==> src/rtl/pipelined_mux_tree.sv <==
// -----------------------------------------------------------------------------
// pipelined_mux_tree
//
// WIDTH-bit, N_IN:1 multiplexer built as a binary tree of 2:1 levels. A
// register stage is inserted after every STAGE_LEVELS tree levels. Every stage
// carries a valid bit and takes part in a valid/ready chain, so the block can
// stall, collapse bubbles and be flushed. The still-unused select bits travel
// with the partial results, so a new selection can be accepted every cycle.
//
// Latency is L = ceil(LEVELS / STAGE_LEVELS) register stages, where
// LEVELS = $clog2(N_IN). Up to L entries can be in flight, in FIFO order.
//
// Ports
//   clk        in   rising-edge clock
//   reset_n    in   asynchronous active-low reset (clears valid, data, sel)
//   in_data    in   N_IN*WIDTH  input i at bits [i*WIDTH +: WIDTH]
//   sel        in   LEVELS      index of the input to forward
//   in_valid   in   in_data/sel valid this cycle
//   in_ready   out  block accepts the input this cycle (combinational)
//   flush      in   synchronous: discard every in-flight entry and the
//                   input presented in the same cycle
//   out_data   out  WIDTH       selected data (registered)
//   out_valid  out  out_data valid
//   out_ready  in   consumer accepts out_data this cycle
// -----------------------------------------------------------------------------
module pipelined_mux_tree #(
  parameter int WIDTH        = 64,
  parameter int N_IN         = 8,
  parameter int STAGE_LEVELS = 1
) (
  input  logic                       clk,
  input  logic                       reset_n,
  input  logic [N_IN*WIDTH-1:0]      in_data,
  input  logic [$clog2(N_IN)-1:0]    sel,
  input  logic                       in_valid,
  output logic                       in_ready,
  input  logic                       flush,
  output logic [WIDTH-1:0]           out_data,
  output logic                       out_valid,
  input  logic                       out_ready
);

  localparam int LEVELS = $clog2(N_IN);
  localparam int L      = (LEVELS + STAGE_LEVELS - 1) / STAGE_LEVELS;
  localparam int DW     = N_IN * WIDTH;

  // Stage registers. Every stage keeps a full-width word vector; words above
  // the number that survive a stage are always zero, so they reduce to
  // constants in synthesis.
  logic [DW-1:0]     r_data    [L];
  logic [LEVELS-1:0] r_sel     [L];
  logic [L-1:0]      r_valid;

  logic [DW-1:0]     w_comb    [L];
  logic [LEVELS-1:0] w_sel_nxt [L];
  logic [L-1:0]      w_up_valid;
  logic [L-1:0]      w_ready;

  // Applies tree levels lo..hi-1 to a word vector. Level k halves the number
  // of live words: word j becomes word 2j (sel bit 0) or 2j+1 (sel bit 1).
  function automatic logic [DW-1:0] reduce_levels(
    input logic [DW-1:0]     src,
    input logic [LEVELS-1:0] s_sel,
    input int                lo,
    input int                hi
  );
    logic [DW-1:0] cur;
    logic [DW-1:0] nxt;
    cur = src;
    for (int k = 0; k < LEVELS; k++) begin
      if (k >= lo && k < hi) begin
        nxt = '0;
        for (int j = 0; j < N_IN / 2; j++) begin
          if (j < (N_IN >> (k + 1))) begin
            nxt[j*WIDTH +: WIDTH] = s_sel[k] ? cur[(2*j+1)*WIDTH +: WIDTH]
                                             : cur[(2*j)*WIDTH +: WIDTH];
          end
        end
        cur = nxt;
      end
    end
    return cur;
  endfunction

  // Select bits already consumed are zeroed before being registered; only the
  // upper bits are needed further down the tree.
  function automatic logic [LEVELS-1:0] drop_used_sel(
    input logic [LEVELS-1:0] s_sel,
    input int                hi
  );
    logic [LEVELS-1:0] m;
    m = '0;
    for (int k = 0; k < LEVELS; k++) begin
      if (k >= hi) begin
        m[k] = s_sel[k];
      end
    end
    return m;
  endfunction

  generate
    for (genvar gi = 0; gi < L; gi++) begin : g_stage
      localparam int LO = gi * STAGE_LEVELS;
      localparam int HI = ((gi + 1) * STAGE_LEVELS < LEVELS) ? (gi + 1) * STAGE_LEVELS : LEVELS;
      if (gi == 0) begin : g_first
        assign w_comb[gi]     = reduce_levels(in_data, sel, LO, HI);
        assign w_sel_nxt[gi]  = drop_used_sel(sel, HI);
        assign w_up_valid[gi] = in_valid;
      end else begin : g_next
        assign w_comb[gi]     = reduce_levels(r_data[gi-1], r_sel[gi-1], LO, HI);
        assign w_sel_nxt[gi]  = drop_used_sel(r_sel[gi-1], HI);
        assign w_up_valid[gi] = r_valid[gi-1];
      end
    end
  endgenerate

  // Ready ripples from the output back to the input: a stage can load when it
  // is empty or when its occupant moves on this cycle. An empty stage is
  // always ready, which is what collapses bubbles under a downstream stall.
  always_comb begin : p_ready
    logic w_down_ready;
    w_ready      = '0;
    w_down_ready = out_ready;
    for (int s = L - 1; s >= 0; s--) begin
      w_ready[s]   = ~r_valid[s] | w_down_ready;
      w_down_ready = w_ready[s];
    end
  end

  always_ff @(posedge clk or negedge reset_n) begin
    if (!reset_n) begin
      r_valid <= '0;
      for (int s = 0; s < L; s++) begin
        r_data[s] <= '0;
        r_sel[s]  <= '0;
      end
    end else begin
      for (int s = 0; s < L; s++) begin
        if (w_ready[s]) begin
          r_valid[s] <= w_up_valid[s];
          // Payload only moves with a real entry; bubbles leave it untouched
          // so an idle sel (possibly X) never reaches the registers.
          if (w_up_valid[s]) begin
            r_data[s] <= w_comb[s];
            r_sel[s]  <= w_sel_nxt[s];
          end
        end
      end
      // Flush overrides every load, including the input of this cycle.
      if (flush) begin
        r_valid <= '0;
      end
    end
  end

  assign in_ready  = w_ready[0];
  assign out_valid = r_valid[L-1];
  assign out_data  = r_data[L-1][WIDTH-1:0];

endmodule

==> config.mk <==
export PLATFORM = asap7
export DESIGN_NAME = pipelined_mux_tree
export DESIGN_NICKNAME = d
export VERILOG_FILES = /design/src/rtl/pipelined_mux_tree.sv
export SDC_FILE = /design/constraint.sdc
export NUM_CORES = 1
export LEC_CHECK = 0
export BUFFER_PORTS_ARGS = -buffer_cell BUFx4_ASAP7_75t_R
export CAP_MARGIN = 20
export CELL_PAD_IN_SITES_DETAIL_PLACEMENT = 1
export CELL_PAD_IN_SITES_GLOBAL_PLACEMENT = 2
export CORE_ASPECT_RATIO = 0.7
export CORE_UTILIZATION = 35
export CORNER = TC
export CTS_BUF_LIST = BUFx16f_ASAP7_75t_R
export DETAILED_ROUTE_END_ITERATION = 8
export PLACE_DENSITY = 0.81
export SLEW_MARGIN = 10
export SYNTH_ARGS = -nofsm -noshare
export SYNTH_HDL_FRONTEND = slang
export SYNTH_SLANG_ARGS = --single-unit
==> constraint.sdc <==
# times in ps, capacitances in fF
create_clock -name clk -period 550 [get_ports clk]
set_clock_uncertainty 10 [all_clocks]
set_input_delay 27.5 -clock clk [delete_from_list [all_inputs] [get_ports clk]]
set_output_delay 27.5 -clock clk [all_outputs]
set_load 2 [all_outputs]
==> impl_results.md, run 1 <==
- Drc violations: 0
- Ys async rst share: 1.00
- Simple-gate portion of the synthesized area: 0.105
- Dpl cells: 3,924
- Reg clk slew, reported paths: 18 ps
- Slew margin rel.: 0.0708
- Synth Cell Area: around 380 sq um
- Fin nets: 5,016
- Register bit total from synthesis: roughly 450
- Minimum clock period: 434 ps
- DIE WIDTH: 41.4 um
- Top-level I/O count: between 500 and 600
- Xor-xnor portion of the synthesized cell area: 0
- Critical Path Start Type: register
- Worst R2R End: r_data[1115]$_DFFE_PN0P_
- Max-Cap Viols: 0
- Via density: 6.87
- # rows: around 100
- Maximum clock rate: 2300 MHz
- Flop2flop setup slack: 149 ps
- Final Instance Count excl. Fillers: between 4,000 and 5,000
- Finished Cell Area: between 500 and 600 sq um
- Std-Cell Core Area: about 1100 sq um
- Total die area: around 1200 sq um
- RSZ-0062 raised after global routing: false
- Largest family of logic cells by synthesized area: compound AO/OA/AOI/OAI gates
- Share of cells above drive strength 1: 0.483
- Final setup viols: 0
- Comb power frac: 0.353
- CP delay by family, top: buffers and inverters
- Fin crit share: 0.789
- Hold Crit Class: in2reg
- Top-count cell post-synth: AO21x1
- Total grt overflow: 0
- WP buf/inv: 3
- Post-DP HPWL: 7940 um
- H-tree depth: 1
- Pwr/cell area: 5500 nW/um^2
- Clock power frac: 0.256
- GR Util All Layers: 0.119
- Input/output buffers: between 500 and 600
- Area grow syn2layout: 36.2%
- WS Path Type: reg2out
- Initial Util: 0.354
- Synth top area share: 0.454
- Compound-Gate Fraction of Synth Area: 0.336
- Critical path launch point: r_valid[0]$_DFFE_PN0P_
- Yosys cell types: 19
- CP Capture Type: output port
- Critical Path Sink: in_ready
- Top cells by count, synth: 899 x AO21x1, 454 x DFFASRHQNx1, 448 x AND2x2
- Setup TNS: 0 ps
- Vias in the first global route: 30,892
- Leak pwr: between 0.3 and 0.4 uW
- Reg power frac: 0.392
- Status: finished clean
- Placer Congestion: 0.553
- Sw power: roughly 910 uW
- Routed wire length: 12,400 um
- Start of the worst register-to-register path: r_valid[0]$_DFFE_PN0P_
- Peak VDD IR: about 2700 uV
- CTS sink cnt: 454
- Crit path max fanout: 65
- Top post-synthesis cells by area: DFFASRHQNx1 45%, AO21x1 21%, AND2x2 10%
- Worst reg2reg path depth: 5
- Part of the Yosys area used for sequential elements: 0.454
- Post-CTS setup buffers: 0
- Final hold vios: 0
- Hold Path Cell Cnt: 4
- Worst-path cell chain: OR4x1 > BUFx6f > BUFx24 > BUFx4
- Clock Latency Late Sink: 84 ps
- Crit path largest cell delay: between 70 and 80 ps
- CP max stage cell: DFFASRHQNx1
- Placed inst area: 446 sq um
- Sw Ratio: 0.319
- CP Data Required Time: ~510 ps
- Synth area leader: DFFASRHQNx1
- CTS buffer count: 27
- Post-route ant nets: 0
- Avg Cell Area, Syn: 0.131 sq um
- CTS tree: built
- Max-slew violation count: 0
- First-pass GRT wire length: roughly 18,000 um
- Diode count: 0
- Vias post-DR: 32,787
- Critical path depth in cells: 4
- CTS max path bufs: 3
- P_int: 1930 uW
- Initial DRC Count: between 500 and 600
- First-pass DRT Iterations: 5
- Ys flop type: DFFASRHQNx1
- Cell count after synthesis: between 2,000 and 3,000
- Largest net degree at the start of global routing: 160
- WL per Instance: around 2.6 um
- Worst Max-Slew Pin Slew: 297 ps
- Root buffer cell: BUFx16f
- Synth Warn #: 1
- WP data arrival: roughly 400 ps
- Die Ht: 29.5 um
- Adder-cell share of the synthesized area: 0
-- stage by stage --
stage | hold WS (ps) | setup WS, ps | total power (uW) | util
after floorplan | -3.66 | 295 | 1770 | -
after global placement | 36.1 | 185 | 2010 | 0.416
after detailed placement | 30.8 | 180 | 2010 | 0.416
after CTS | 0.0530 | 122 | 2850 | 0.480
after global routing | 2.24 | 106 | 2940 | 0.482
final | 6.15 | 116 | 2840 | 0.482
-- area by class of cell --
type | count | area [sq um]
well taps | 253 | 7.38
repair buffers | 1424 | 125
tie cells | 454 | 19.9
multi-input cells | 1807 | 168
fillers | 7582 | 555
clock buffers | 27 | 8.66
clock inverters | 23 | 1.87
flip-flops and latches | 454 | 172
inverters | 328 | 14.5
-- flip-flops by register name (all words and copies together), names as in the netlist --
signal	cells
r_data	384
out_data	64
r_sel	3
r_valid	3
-- worst reg2reg max path, stage by stage (launching register included) --
cell and delay (ps):
DFFASRHQNx1 75, OR4x1 62, BUFx10 46, BUFx24 54, AO21x1 126, OA21x2 20
-- layer usage --
layer | up-vias | global-route usage | wire [um]
M3 | 1908 | 0.221 | 5480
M5 | 0 | 0.0226 | 460
M4 | 382 | 0.0355 | 1190
M2 | 18323 | 0.308 | 5270
M1 | 12174 | - | -
M7 | - | 0 | 0
M6 | 0 | 0 | 0
-- worst min-delay path by stage --
stage / from / end / slack [ps]
4_1_cts: in_valid / r_data[1080]$_DFFE_PN0P_ / 0.05
3_3_place_gp: reset_n / r_data[1240]$_DFFE_PN0P_ / 36
3_5_place_dp: reset_n / r_data[1175]$_DFFE_PN0P_ / 31
6_report: in_data[326] / r_data[1158]$_DFFE_PN0P_ / 6
5_1_grt: in_data[326] / r_data[1158]$_DFFE_PN0P_ / 2
2_1_floorplan: reset_n / out_data[0]$_DFFE_PN0P_ / -4
-- power by group through the flow --
stage | Clock, uW | Combinational (uW) | Sequential [uW]
6_report | 727 | 1000 | 1110
5_1_grt | 765 | 1050 | 1120
4_1_cts | 736 | 998 | 1110
3_5_place_dp | 0 | 887 | 1130
3_3_place_gp | 0 | 882 | 1130
2_1_floorplan | 0 | 668 | 1100
-- timing repair --
item | CTS | global route
setup endpoints to repair | 0 | 0
hold buffers | 790 | 1
endpoints found under the hold margin | 374 | 4
-- kinds of logic after synthesis --
family | count (synthesis)
flops | 454
buf+inv | 639
other cells | 1
compound gates | 1351
simple gates | 456
-- placed cells by master, fill, tap and decap left out, types with 2 or more instances in the layout --
master / netlist / layout
OAI21x1: 192 / 192
DFFASRHQNx1: 454 / 454
BUFx6f: 24 / 14
BUFx4: 0 / 582
AND3x1: 2 / 2
BUFx24: 0 / 5
BUFx16f: 0 / 27
BUFx10: 0 / 3
NAND2x1: 2 / 2
BUFx3: 34 / 27
TIEHIx1: 1 / 454
INVx4: 0 / 3
AOI21x1: 3 / 3
INVx2: 0 / 12
AO21x1: 899 / 899
INVx1: 328 / 328
INVx3: 0 / 5
BUFx2: 250 / 790
AND2x2: 448 / 448
OA21x2: 257 / 257
No activity file was read; power rests on OpenSTA's default activity.
==> run 2: changes to the inputs <==
--- a/config.mk
+++ b/config.mk
@@ -10,11 +10,11 @@
 export CELL_PAD_IN_SITES_DETAIL_PLACEMENT = 1
 export CELL_PAD_IN_SITES_GLOBAL_PLACEMENT = 2
 export CORE_ASPECT_RATIO = 0.7
-export CORE_UTILIZATION = 35
+export CORE_UTILIZATION = 33
 export CORNER = TC
 export CTS_BUF_LIST = BUFx16f_ASAP7_75t_R
 export DETAILED_ROUTE_END_ITERATION = 8
-export PLACE_DENSITY = 0.81
+export PLACE_DENSITY = 0.8
 export SLEW_MARGIN = 10
 export SYNTH_ARGS = -nofsm -noshare
 export SYNTH_HDL_FRONTEND = slang
==> constraint.sdc (replaced) <==
# times in ps, capacitances in fF
create_clock -name clk -period 365 [get_ports clk]
set_clock_uncertainty 10 [all_clocks]
set_input_delay 18.25 -clock clk [delete_from_list [all_inputs] [get_ports clk]]
set_output_delay 18.25 -clock clk [all_outputs]
set_load 2 [all_outputs]
==> run 2 against run 1 <==
Against the previous run:
- flip-flop and latch count stayed put
- global-route usage is 0.61 points lower
- sequential share of layout area is 0.71 points lower
- worst hold slack worse by 1.9 ps
- largest power group unchanged
- setup slack worse by 110 ps
- clock power is 50% higher
==> impl_results.md, run 2 (same netlist as run 1, synthesis figures left out) <==
- Input/output buffers: 585 (unchanged)
- Die Ht: 30.4 um (was 29.5 um)
- Peak VDD IR: 3370 uV (was 2700 uV)
- First-pass DRT Iterations: 5 (unchanged)
- CP Data Required Time: 417 ps (was 513 ps)
- DIE WIDTH: 42.5 um (was 41.4 um)
- Max reg flops: 384 (unchanged)
- Via density: 6.84 (was 6.87)
- Reg clk slew, reported paths: 19 ps (was 18 ps)
- Placed inst area: 451 sq um (was 446 sq um)
- Hold Crit Class: in2async (was in2reg)
- Slew margin rel.: 0.346 (was 0.0708)
- Biggest register: r_data (unchanged)
- Finished Cell Area: 528 sq um (was 517 sq um)
- Initial Util: 0.334 (was 0.354)
- Worst reg2reg path depth: 6 (was 5)
- Final setup viols: 0 (unchanged)
- Drc violations: 0 (unchanged)
- Max-Cap Viols: 0 (unchanged)
- Total grt overflow: 0 (unchanged)
- Worst hold slack: 4.25 ps (was 6.15 ps)
- Finished Core Util: 0.464 (was 0.482)
- WS Path Type: reg2reg (was reg2out)
- CTS tree: built (unchanged)
- GR Util All Layers: 0.113 (was 0.119)
- Maximum clock rate: ~2800 MHz
- # rows: 104 (was 101)
- Minimum clock period: 357 ps
- CTS max path bufs: 3 (unchanged)
- Worst Max-Slew Pin Slew: 209 ps (was 297 ps)
- Leak pwr: 0.401 uW (was 0.388 uW)
- Largest net degree at the start of global routing: 139 (was 160)
- Placer Congestion: 0.561 (was 0.553)
- Vias in the first global route: 31,331 (was 30,892)
- Area grow syn2layout: 39.1% (was 36.2%)
- Diode count: 0 (unchanged)
- Post-route ant nets: 0 (unchanged)
- Fin crit share: 0.978
- Post-DP HPWL: 8380 um (was 7940 um)
- WL per Instance: 2.59 um (was 2.60 um)
- Max-slew violation count: 0 (unchanged)
- Dpl cells: 3,966 (was 3,924)
- CP Capture Type: register (was output port)
- Crit path max fanout: 56 (was 65)
- # fillers: 7,907 (was 7,582)
- Setup TNS: 0 ps (unchanged)
- Pwr/cell area: 8190 nW/um^2 (was 5500 nW/um^2)
- Final Instance Count excl. Fillers: 4,918 (was 4,770)
- First-pass GRT wire length: 18,500 um (was 18,400 um)
- Fin nets: 5,158 (was 5,016)
- Root buffer cell: BUFx16f (unchanged)
- CTS buffer count: 26 (was 27)
- Worst R2R End: r_data[1055]$_DFFE_PN0P_ (was r_data[1115]$_DFFE_PN0P_)
- Clock Latency Late Sink: 85 ps (was 84 ps)
- Vias post-DR: 33,635 (was 32,787)
- Start of the worst register-to-register path: r_valid[0]$_DFFE_PN0P_ (unchanged)
- Critical Path Start Type: register (unchanged)
- Routed wire length: 12,700 um (was 12,400 um)
- Most frequent cells in the layout: 899 x AO21x1, 899 x BUFx2, 581 x BUFx4, 454 x DFFASRHQNx1, 454 x TIEHIx1 (was 899 x AO21x1, 790 x BUFx2, 582 x BUFx4, 454 x DFFASRHQNx1, 454 x TIEHIx1)
- Share of cells above drive strength 1: 0.499 (was 0.483)
- Initial DRC Count: 789 (was 577)
- Std-Cell Core Area: 1140 sq um (was 1070 sq um)
- Flop2flop setup slack: 8 ps (was 149 ps)
- Final hold vios: 0 (unchanged)
- Top-level I/O count: 586 (unchanged)
- WP data arrival: 409 ps (was 396 ps)
- Total die area: 1290 sq um (was 1220 sq um)
- H-tree depth: 1 (unchanged)
- Status: finished clean (unchanged)
- CTS sink cnt: 454 (unchanged)
==> run 2: cell count changes in the layout (fill, tap and decap cells not counted), sizes merged <==
cell	change
BUF	+143
CKINVDC	-1
INV	-2
==> run 2: metal layers <==
| metal | part of all wire | GRT usage | vias up | routed length (um) |
|---|---|---|---|---|
| M4 | 0.095 | 0.0305 | 394 | 1210 |
| M6 | 0 | 0 | 0 | 0 |
| M7 | 0 | 0 | - | 0 |
| M2 | 0.43 | 0.296 | 18820 | 5450 |
| M5 | 0.033 | 0.0212 | 0 | 423 |
| M3 | 0.44 | 0.209 | 1965 | 5650 |
| M1 | - | - | 12456 | - |
==> run 2: timing repair <==
item	CTS	global route
cloned	0	1
hold buffers	806	94
setup buffers	1	3
pin swaps	0	1
endpoints found under the setup margin	1	43
endpoints found under the hold margin	410	32
==> run 2: critical path: stages, from the launching register on <==
cell and delay, ps:
DFFASRHQNx1 71, OR4x2 59, BUFx3 26, NAND2x2 23, BUFx10 37, OA21x2 46
BUFx2 19
==> run 2: final cells by class <==
class                   instances  area (sq um)  area share
flip-flops and latches        454           172       0.326
tie cells                     454          19.9      0.0376
multi-input cells            1807           168       0.317
inverters                     328          14.5      0.0275
clock buffers                  27          8.66      0.0164
clock inverters                20          1.44     0.00273
well taps                     261          7.61      0.0144
repair buffers               1567           136       0.258
==> run 2: worst max path at each step <==
stage,start,to,slack (ps),cells past startpoint
2_1_floorplan,r_valid[1]$_DFFE_PN0P_,r_data[1239]$_DFFE_PN0P_,110,6
3_3_place_gp,r_valid[0]$_DFFE_PN0P_,r_data[1095]$_DFFE_PN0P_,26,5
5_1_grt,r_valid[0]$_DFFE_PN0P_,r_data[1055]$_DFFE_PN0P_,-3,6
3_5_place_dp,r_valid[1]$_DFFE_PN0P_,r_data[1062]$_DFFE_PN0P_,14,5
4_1_cts,r_valid[0]$_DFFE_PN0P_,in_ready,9,3
6_report,r_valid[0]$_DFFE_PN0P_,r_data[1055]$_DFFE_PN0P_,8,6
==> run 2: through the flow <==
stage / power [uW] / worst slack, ps
3_3_place_gp: 3050 / 26.3
2_1_floorplan: 2670 / 110
4_1_cts: 4310 / 9.08
5_1_grt: 4460 / -3.30
6_report: 4320 / 8.09
3_5_place_dp: 3060 / 14.4
==> run 2: power breakdown <==
part           internal [uW]  switching [uW]
clock                    529             556
combinational            890             667
sequential              1530             155
total                   2940            1380
==> run 3: changes to the inputs <==
--- a/config.mk
+++ b/config.mk
@@ -5,16 +5,16 @@
 export SDC_FILE = /design/constraint.sdc
 export NUM_CORES = 1
 export LEC_CHECK = 0
-export BUFFER_PORTS_ARGS = -buffer_cell BUFx4_ASAP7_75t_R
 export CAP_MARGIN = 20
 export CELL_PAD_IN_SITES_DETAIL_PLACEMENT = 1
 export CELL_PAD_IN_SITES_GLOBAL_PLACEMENT = 2
 export CORE_ASPECT_RATIO = 0.7
-export CORE_UTILIZATION = 33
+export CORE_UTILIZATION = 35
 export CORNER = TC
 export CTS_BUF_LIST = BUFx16f_ASAP7_75t_R
 export DETAILED_ROUTE_END_ITERATION = 8
-export PLACE_DENSITY = 0.8
+export DONT_BUFFER_PORTS = 1
+export PLACE_DENSITY = 0.76
 export SLEW_MARGIN = 10
 export SYNTH_ARGS = -nofsm -noshare
 export SYNTH_HDL_FRONTEND = slang
==> run 3 against run 2 <==
Against the previous run:
- the run now ends with slew limit, setup timing unresolved
- setup slack got worse by 8.8 ps
- cell count fell by 5.2%
- worst hold slack got worse by 1.2 ps
- sequential share of layout area rose by 2.3 points
- global-route usage fell by 0.30 points
- fmax fell by 2.4%
- critical endpoint is now r_data[1118]$_DFFE_PN0P_
- largest cell class unchanged
==> impl_results.md, run 3 (same netlist as run 1, synthesis figures left out) <==
- Max-slew violation count: 29 (was 0)
- Worst Max-Slew Pin Slew: 339 ps (was 209 ps)
- Area grow syn2layout: 30.1% (was 39.1%)
- Slew margin rel.: -0.0588 (was 0.346)
- Failing checks: slew limit, setup timing
- Post-DP HPWL: 7690 um (was 8380 um)
- Diode count: 0 (unchanged)
- CP Capture Type: register (unchanged)
- Setup Slack @ Placement: -2.24 ps (was 14.4 ps)
- P_int: 2820 uW (was 2940 uW)
- Worst reg2reg path depth: 6 (unchanged)
- WL per Instance: 2.80 um (was 2.59 um)
- DIE WIDTH: 41.4 um (was 42.5 um)
- CP Data Required Time: 427 ps (was 417 ps)
- Start of the worst register-to-register path: r_valid[0]$_DFFE_PN0P_ (unchanged)
- Critical Path Start Type: input pin (was register)
- Peak VDD IR: 4670 uV (was 3370 uV)
- Root buffer cell: BUFx16f (unchanged)
- Drc violations: 0 (unchanged)
- Clock Latency Late Sink: 83 ps (was 85 ps)
- WP data arrival: 428 ps (was 409 ps)
- WS Path Type: in2reg (was reg2reg)
- Status: complete, but fails checks (was finished clean)
- Finished Cell Area: 494 sq um (was 528 sq um)
- Vias post-DR: 33,276 (was 33,635)
- Leak pwr: 0.357 uW (was 0.401 uW)
- Placer Congestion: 0.586 (was 0.561)
- Placed inst area: 389 sq um (was 451 sq um)
- GR Util All Layers: 0.110 (was 0.113)
- Biggest register: r_data (unchanged)
- Total grt overflow: 0 (unchanged)
- Worst R2R End: r_data[1163]$_DFFE_PN0P_ (was r_data[1055]$_DFFE_PN0P_)
- Worst hold slack: 3.05 ps (was 4.25 ps)
- Max-Cap Viols: 0 (unchanged)
- Crit path max fanout: 138 (was 56)
- Fin nets: 4,911 (was 5,158)
- Initial DRC Count: 654 (was 789)
- Sw Ratio: 0.330 (was 0.319)
- Reg clk slew, reported paths: 19 ps (about the same)
- Minimum clock period: 366 ps (was 357 ps)
- # rows: 101 (was 104)
- Final setup viols: 1 (was 0)
- H-tree depth: 1 (unchanged)
- First-pass DRT Iterations: 5 (unchanged)
- Reg power frac: 0.399 (was 0.389)
- Share of cells above drive strength 1: 0.471 (was 0.499)
- Critical path launch point: sel[0] (was r_valid[0]$_DFFE_PN0P_)
- Largest net degree at the start of global routing: 261 (was 139)
- CTS max path bufs: 3 (unchanged)
- Maximum clock rate: 2730 MHz (was 2800 MHz)
- Fin crit share: 1.00 (was 0.978)
- Post-route ant nets: 0 (unchanged)
- Clock power frac: 0.262 (was 0.251)
- Critical Path Sink: r_data[1118]$_DFFE_PN0P_ (was r_data[1055]$_DFFE_PN0P_)
- CTS sink cnt: 454 (unchanged)
- Pwr/cell area: 8530 nW/um^2 (was 8190 nW/um^2)
- Std-Cell Core Area: 1070 sq um (was 1140 sq um)
- Total die area: 1220 sq um (was 1290 sq um)
- CTS tree: built (unchanged)
- Die Ht: 29.5 um (was 30.4 um)
- Initial Util: 0.354 (was 0.334)
- Vias in the first global route: 28,682 (was 31,331)
- Routed wire length: 13,100 um (was 12,700 um)
- Setup ws final: -0.763 ps (was 8.09 ps)
- Sw power: 1390 uW (was 1380 uW)
- Via density: 7.13 (was 6.84)
- # fillers: 7,328 (was 7,907)
- Input/output buffers: 0 (was 585)
- Most frequent cells in the layout: 1,247 x BUFx2, 899 x AO21x1, 454 x DFFASRHQNx1, 454 x TIEHIx1, 448 x AND2x2 (was 899 x AO21x1, 899 x BUFx2, 581 x BUFx4, 454 x DFFASRHQNx1, 454 x TIEHIx1)
- Max reg flops: 384 (unchanged)
- Flop2flop setup slack: 0.5 ps (was 8 ps)
- Finished Core Util: 0.460 (was 0.464)
- First-pass GRT wire length: 17,000 um (was 18,500 um)
- Top-level I/O count: 586 (unchanged)
- Final hold vios: 0 (unchanged)
- CTS buffer count: 26 (unchanged)
- Hold Crit Class: in2reg (was in2async)
- Commonest non-fill, non-tap cell in the layout: BUFx2
- Comb power frac: 0.339 (was 0.360)
[run 3: cell count changes in the layout (fill, tap and decap cells not counted), sizes merged]
cell / change
INV: +1
BUF: -247
[run 3: cell type report]
type	count	area, sq um	share of cell area
multi-input combinational	1807	168	0.339
clock buffer	27	8.66	0.0175
tap	253	7.38	0.0149
clock inverter	21	1.65	0.00334
inverter	328	14.5	0.0294
tie	454	19.9	0.0402
timing repair buffer	1320	102	0.206
sequential	454	172	0.349
[run 3: metal layers]
layer	global-route usage	wire length (um)	share of wire	vias up
M5	0.0203	528	0.040	4
M2	0.285	5090	0.39	18608
M1	-	-	-	11963
M7	0	0	0	-
M4	0.0272	1260	0.096	447
M3	0.208	6210	0.47	2250
M6	0	0	0	4
[run 3: stage by stage]
stage,std cells,setup TNS (ps),total power (uW)
2_1_floorplan,3354,0,2670
3_3_place_gp,3356,0,2760
3_5_place_dp,3356,-30.3,2780
4_1_cts,4088,-45.6,4040
5_1_grt,4664,-12.9,4340
6_report,4664,-0.763,4210
[run 3: critical path, stage by stage]
cell and delay (ps):
BUFx24 29, BUFx24 51, AND2x2 76, BUFx2 23, AO21x1 23, BUFx2 21, BUFx2 18, BUFx2 19
OA21x2 23
[run 3: power by group through the flow]
stage / logic, uW / clock network (uW) / registers [uW]
finish: 1430 / 1100 / 1680
CTS: 1250 / 1110 / 1680
global route: 1490 / 1160 / 1690
global placement: 1060 / 0 / 1700
detailed placement: 1070 / 0 / 1710
floorplan: 1010 / 0 / 1660
[run 3: repair_timing]
item | in CTS | in global routing
cloned | 0 | 2
hold buffers | 684 | 564
hold endpoints to repair | 429 | 236
setup endpoints to repair | 28 | 75
pin swaps | 0 | 1
setup buffers | 0 | 6
[run 3: how the worst min path moves through the flow]
stage / from / to / slack (ps) / depth (start not counted)
floorplan: reset_n / out_data[0]$_DFFE_PN0P_ / -13 / 0
global placement: flush / r_valid[2]$_DFFE_PN0P_ / 5 / 1
detailed placement: flush / r_valid[1]$_DFFE_PN0P_ / 5 / 1
CTS: in_data[163] / r_data[1123]$_DFFE_PN0P_ / -50 / 2
global route: in_data[100] / r_data[1060]$_DFFE_PN0P_ / -2 / 5
finish: in_data[352] / r_data[1184]$_DFFE_PN0P_ / 3 / 5
